===== src/rtl/seq_arithmetic_unit.sv =====
// seq_arithmetic_unit: clocked arithmetic unit with valid/ready handshakes.
// MUL is an iterative shift-add. DIV/MOD is a restoring divider that is
// present only when SEQ_ALU_DIV_EN is defined.
// Ports:
//   clk, rst                - clock and asynchronous active-high reset
//   op1, op2, instruction   - operands and opcode, taken when in_valid && in_ready
//   in_valid, in_ready      - input handshake (in_ready is high only in IDLE)
//   out, out_valid, out_ready - registered result and output handshake
//   carry_flag, parity_flag - carry/borrow/shifted-out bit, and the XOR of out
//   eq_flag, gt_flag        - op1 == op2 and op1 > op2 (unsigned), captured at accept
//   busy                    - high in any state other than IDLE
module seq_arithmetic_unit #(
    parameter int WIDTH = 16,
    parameter int OPW   = 8
) (
    input  logic             clk,
    input  logic             rst,
    input  logic [WIDTH-1:0] op1,
    input  logic [WIDTH-1:0] op2,
    input  logic [OPW-1:0]   instruction,
    input  logic             in_valid,
    output logic             in_ready,
    output logic [WIDTH-1:0] out,
    output logic             out_valid,
    input  logic             out_ready,
    output logic             carry_flag,
    output logic             parity_flag,
    output logic             eq_flag,
    output logic             gt_flag,
    output logic             busy
);
    localparam logic [1:0] IDLE    = 2'd0;
    localparam logic [1:0] MUL_RUN = 2'd1;
    localparam logic [1:0] DONE    = 2'd3;
    localparam int CW = $clog2(WIDTH);
    localparam logic [OPW-1:0] OP_ADD = OPW'(1);
    localparam logic [OPW-1:0] OP_SUB = OPW'(2);
    localparam logic [OPW-1:0] OP_MUL = OPW'(3);
    localparam logic [OPW-1:0] OP_AND = OPW'(4);
    localparam logic [OPW-1:0] OP_OR  = OPW'(5);
    localparam logic [OPW-1:0] OP_XOR = OPW'(6);
    localparam logic [OPW-1:0] OP_INC = OPW'(7);
    localparam logic [OPW-1:0] OP_DEC = OPW'(8);
    localparam logic [OPW-1:0] OP_ROR = OPW'(9);
    localparam logic [OPW-1:0] OP_ROL = OPW'(10);
    localparam logic [OPW-1:0] OP_RSH = OPW'(11);
    localparam logic [OPW-1:0] OP_LSH = OPW'(12);
    localparam logic [OPW-1:0] OP_NOT = OPW'(13);
    localparam logic [WIDTH:0] ONE    = (WIDTH+1)'(1);
`ifdef SEQ_ALU_DIV_EN
    localparam logic [1:0] DIV_RUN = 2'd2;
    localparam logic [OPW-1:0] OP_DIV = OPW'(14);
    localparam logic [OPW-1:0] OP_MOD = OPW'(15);
`endif

    logic [1:0]         state;
    logic [WIDTH-1:0]   a;
    logic [2*WIDTH-1:0] acc;
    logic [CW-1:0]      cnt;
    logic [WIDTH-1:0]   res;
    logic               res_c;
    logic [WIDTH:0]     mul_sum;
    logic [2*WIDTH-1:0] mul_nxt;
    logic               last;

    assign in_ready    = state == IDLE;
    assign out_valid   = state == DONE;
    assign busy        = state != IDLE;
    assign parity_flag = ^out;
    assign last        = cnt == CW'(WIDTH-1);

    // acc = {partial product, remaining multiplier bits}; add into the top half, then shift right.
    assign mul_sum = {1'b0, acc[2*WIDTH-1:WIDTH]} + {1'b0, acc[0] ? a : {WIDTH{1'b0}}};
    assign mul_nxt = {mul_sum, acc[WIDTH-1:1]};

`ifdef SEQ_ALU_DIV_EN
    logic [WIDTH-1:0]   b;
    logic [OPW-1:0]     opc;
    logic [WIDTH:0]     rem_sh;
    logic [WIDTH:0]     rem_sub;
    logic               div_ge;
    logic [2*WIDTH-1:0] div_nxt;
    // acc = {partial remainder, dividend/quotient}. A zero divisor leaves a
    // quotient of all ones and a remainder of op1, which are the required results.
    assign rem_sh  = {acc[2*WIDTH-1:WIDTH], acc[WIDTH-1]};
    assign rem_sub = rem_sh - {1'b0, b};
    assign div_ge  = rem_sh >= {1'b0, b};
    assign div_nxt = {div_ge ? rem_sub[WIDTH-1:0] : rem_sh[WIDTH-1:0], acc[WIDTH-2:0], div_ge};
`endif

    always_comb begin
        res   = '0;
        res_c = 1'b0;
        case (instruction)
            OP_ADD:  {res_c, res} = {1'b0, op1} + {1'b0, op2};
            OP_SUB:  {res_c, res} = {1'b0, op1} - {1'b0, op2};
            OP_AND:  res = op1 & op2;
            OP_OR:   res = op1 | op2;
            OP_XOR:  res = op1 ^ op2;
            OP_INC:  {res_c, res} = {1'b0, op1} + ONE;
            OP_DEC:  {res_c, res} = {1'b0, op1} - ONE;
            OP_ROR:  {res, res_c} = {op1[0], op1};
            OP_ROL:  {res_c, res} = {op1, op1[WIDTH-1]};
            OP_RSH:  {res, res_c} = {1'b0, op1};
            OP_LSH:  {res_c, res} = {op1, 1'b0};
            OP_NOT:  res = ~op1;
            default: res = '0;
        endcase
    end

    always_ff @(posedge clk or posedge rst) begin
        if (rst) begin
            state      <= IDLE;
            a          <= '0;
            acc        <= '0;
            cnt        <= '0;
            out        <= '0;
            carry_flag <= 1'b0;
            eq_flag    <= 1'b0;
            gt_flag    <= 1'b0;
`ifdef SEQ_ALU_DIV_EN
            b          <= '0;
            opc        <= '0;
`endif
        end else begin
            case (state)
                IDLE: if (in_valid) begin
                    a       <= op1;
                    eq_flag <= op1 == op2;
                    gt_flag <= op1 > op2;
                    cnt     <= '0;
                    if (instruction == OP_MUL) begin
                        acc   <= {{WIDTH{1'b0}}, op2};
                        state <= MUL_RUN;
                    end
`ifdef SEQ_ALU_DIV_EN
                    else if (instruction == OP_DIV || instruction == OP_MOD) begin
                        acc   <= {{WIDTH{1'b0}}, op1};
                        b     <= op2;
                        opc   <= instruction;
                        state <= DIV_RUN;
                    end
`endif
                    else begin
                        out        <= res;
                        carry_flag <= res_c;
                        state      <= DONE;
                    end
                end
                MUL_RUN: begin
                    acc <= mul_nxt;
                    cnt <= cnt + CW'(1);
                    if (last) begin
                        out        <= mul_nxt[WIDTH-1:0];
                        carry_flag <= |mul_nxt[2*WIDTH-1:WIDTH];
                        state      <= DONE;
                    end
                end
`ifdef SEQ_ALU_DIV_EN
                DIV_RUN: begin
                    acc <= div_nxt;
                    cnt <= cnt + CW'(1);
                    if (last) begin
                        out        <= opc == OP_DIV ? div_nxt[WIDTH-1:0] : div_nxt[2*WIDTH-1:WIDTH];
                        carry_flag <= b == '0;
                        state      <= DONE;
                    end
                end
`endif
                DONE: if (out_ready) state <= IDLE;
                default: state <= IDLE;
            endcase
        end
    end
endmodule


===== config.mk =====
export PLATFORM = asap7
export DESIGN_NAME = seq_arithmetic_unit
export DESIGN_NICKNAME = d
export VERILOG_FILES = /design/src/rtl/seq_arithmetic_unit.sv
export SDC_FILE = /design/constraint.sdc
export NUM_CORES = 1
export LEC_CHECK = 0
export BUFFER_PORTS_ARGS = -buffer_cell BUFx2_ASAP7_75t_R
export CAP_MARGIN = 40
export CORE_ASPECT_RATIO = 1.25
export CORE_MARGIN = 1
export CORE_UTILIZATION = 67
export CORNER = BC
export CTS_BUF_LIST = BUFx16f_ASAP7_75t_R
export DETAILED_ROUTE_END_ITERATION = 8
export PLACE_DENSITY = 0.91
export SYNTH_ARGS = -nofsm -noshare
export SYNTH_HDL_FRONTEND = slang
export SYNTH_SLANG_ARGS = --single-unit

===== constraint.sdc =====
# times in ps, capacitances in fF
create_clock -name clk -period 980 [get_ports clk]
set_clock_uncertainty 10 [all_clocks]
set_input_delay 49 -clock clk [delete_from_list [all_inputs] [get_ports clk]]
set_output_delay 49 -clock clk [all_outputs]
set_load 3 [all_outputs]

==> impl_metrics.csv <==
group,metric,value,unit
setup_path,cp.required,1002,ps
power,seqPwrFrac,22.1,%
synthesis,synth_area_leaders,"DFFASRHQNx1, XNOR2x2, AO21x1",
route,drt_iter0_markers,338,
power,ir_worst_vdd,3180,µV
power,power.internal,0.000744,W
power,p_clk_share,11.1,%
setup_path,setup.worst_path.start,"acc[0]",
global_routing,grt_pass1_wl,4450,µm
finish,fin_nets,1105,
route,firstDrtPassIters,4,
cts,clockRootBuffer,"BUFx16f",
route,wl,2840,µm
timing,fmax,2220,MHz
floorplan,die_area,235,µm²
setup_path,start_kind,"register",
timing,worstMarginPinSlew,151,ps
timing,setup_viol,0,
timing,min_period,450,ps
power,swShare,41.3,%
synthesis,async_flop_share,100,%
route,wl_per_cell,2.43,µm
floorplan,io-pin-count,67,
route,drt-vias-per-instance,8.44,
floorplan,coreArea,173,µm²
global_routing,grt-ovfl-total,0,
job,maxCapViolCount,0,
power,switching_power,0.000524,W
route,drc,0,
setup_path,worst-path-max-fanout,21,
synthesis,syn_inst,975,
setup_path,cp.arrival,472,ps
synthesis,synth_most_common_cell,"INVx1",
placed_design,gp_congestion,0.594,
cts,cts_buffers,9,
route,antenna_left,0,
global_routing,grt_max_degree,45,
timing,slew_viol_final,0,
synthesis,yosysSeqAreaShare,23.3,%
outcome,status,"finished, final reports clean",
setup_path,crit_end,"carry_flag",
synthesis,synth_common_cells,"INVx1, AO21x1, DFFASRHQNx1, BUFx2, XNOR2x2",
route,vias,9871,
setup_path,end_kind,"register",
setup_path,reg2reg_depth,13,
synthesis,ys_seq_elements,73,
timing,rsz0062_at_grt,"no",
placed_design,place_ws,538,ps
cts,clkSinkCount,73,
power,power,0.00127,W
cts,cts_resized,0,
route,wl_m2,843,µm
min_path,hold_class,"in -> reg",
finish,drive_gt1_share,35.7,%
synthesis,syn-mean-instance-area,0.122,µm²
setup_path,worstReg2RegEnd,"carry_flag",
finish,final_cell_area,129,µm²
cts,clk_latency,38,ps
synthesis,synthFlopType,"DFFASRHQNx1",
placed_design,port_buffers,66,
synthesis,syn_area,119,µm²
cts,clkSlewWorstSetupHoldPaths,9,ps
timing,worst_hold_slack,10.4,ps
timing,hold_viol_final,0,
floorplan,start_util,68.5,%
cts,htreeDepth,3,
finish,n_antenna_cell,0,
cts,cts_buffer_depth,2,
timing,relSlewSlack,53.0,%
synthesis,yosys.area.top_type,"DFFASRHQNx1",
power,p_comb_share,66.8,%
placed_design,dp_hpwl,2160,µm
synthesis,synth_cell_types,41,
cts,postCtsSetupBuffers,0,
synthesis,synth_top_area_share,23.3,%
floorplan,die_h,16.9,µm
cts,cts_hold_buf,0,
setup_path,rrSetupSlack,530,ps
setup_path,critPathKind,"reg -> reg",
power,p_leak,79.2,nW
global_routing,grt_pass1_vias,8827,
cts,cts_tree,"done",
timing,period_share,45.9,%
route,dr_wl_m3,1540,µm
placed_design,post_dp_cell_area,126,µm²
global_routing,grt_use_total,14.6,%
synthesis,synth_warnings,1,
power,power_density,9810,nW/µm²
setup_path,reg2reg_from,"acc[0]",
timing,setup_ws,530,ps
floorplan,fp.dieW,13.9,µm
timing,fin_setup_tns,0,ps
floorplan,rows,54,
route,m4_length,387,µm
finish,area_delta_synth_final,8.93,%
per-layer routing:
layer / vias up / part of all wire [%] / track usage (%)
M4: 67 / 14 / 2.88
M3: 895 / 54 / 32.7
M2: 5355 / 30 / 31.7
M6: 0 / 0 / 0
M5: 0 / 2.6 / 3.33
M1: 3554 / - / -
M7: - / 0 / 0
worst max-delay path, cell delays in order (launching register included):
cell and delay, ps:
DFFASRHQNx1 96, OR3x1 46, FAx1 30, INVx1 20, OR4x1 31, OA211x2 31, OR3x1 28, AND4x1 18
AOI211x1 15, AO221x1 25, AO21x1 18, XNOR2x2 27, OR5x1 28, AO22x2 19
registers in the layout (all words and copies together), names as in the netlist:
name	cells
acc	32
a	16
out	16
cnt	4
state	2
carry_flag	1
eq_flag	1
gt_flag	1
layout make-up:
cell class,count,area (µm²)
clock buffer,9,2.89
clock inverter,7,0.554
fill,863,43.9
inverter,105,4.61
multi-input combinational,723,80.9
sequential,73,27.7
tap,108,3.15
tie,73,3.19
timing repair buffer,72,6.33
stage by stage:
step	cells	utilization [%]
2_1_floorplan	1047	-
3_3_place_gp	1148	71.8
3_5_place_dp	1153	72.5
4_1_cts	1169	74.5
5_1_grt	1170	74.7
6_report	1170	74.7
worst min path at each step:
stage                   start  endpoint  slack, ps  depth (start not counted)
finish              out_ready  state[0]         10                          2
global route        out_ready  state[0]         10                          2
CTS                 out_ready  state[0]          9                          2
detailed placement    acc[11]   acc[11]         29                          1
global placement       acc[6]    acc[6]         29                          1
floorplan              acc[6]    acc[6]         28                          1
power groups by stage:
stage | clock network [W] | registers (W) | logic, W
3_5_place_dp | 0 | 0.000280 | 0.000835
6_report | 0.000140 | 0.000280 | 0.000847
2_1_floorplan | 0 | 0.000254 | 0.000756
5_1_grt | 0.000144 | 0.000284 | 0.000873
4_1_cts | 0.000140 | 0.000279 | 0.000837
3_3_place_gp | 0 | 0.000284 | 0.000813
kinds of logic (layout without fill, tap and decap cells):
group / after synthesis / in the layout / synth area share, %
adders and majority gates: 32 / 32 / 3.78
AOI/OAI and AO/OA: 339 / 339 / 32.4
and+or+nand+nor: 265 / 265 / 20.2
other: 1 / 73 / 0.0368
xor gates and xnor gates: 87 / 87 / 11.8
buffers and inverters: 178 / 193 / 8.49
DFF: 73 / 73 / 23.3
cells in the final DEF, fill, tap and decap left out, drive strengths merged, types with 36 or more instances in the layout:
| cell type | instances |
|---|---|
| AND2 | 41 |
| OA211 | 36 |
| OA21 | 54 |
| NAND2 | 53 |
| BUF | 81 |
| INV | 112 |
| XNOR2 | 71 |
| AO21 | 101 |
| TIEHI | 73 |
| DFFASRHQN | 73 |
| NOR2 | 40 |
Note: power is estimated with default switching activity, not from simulation.
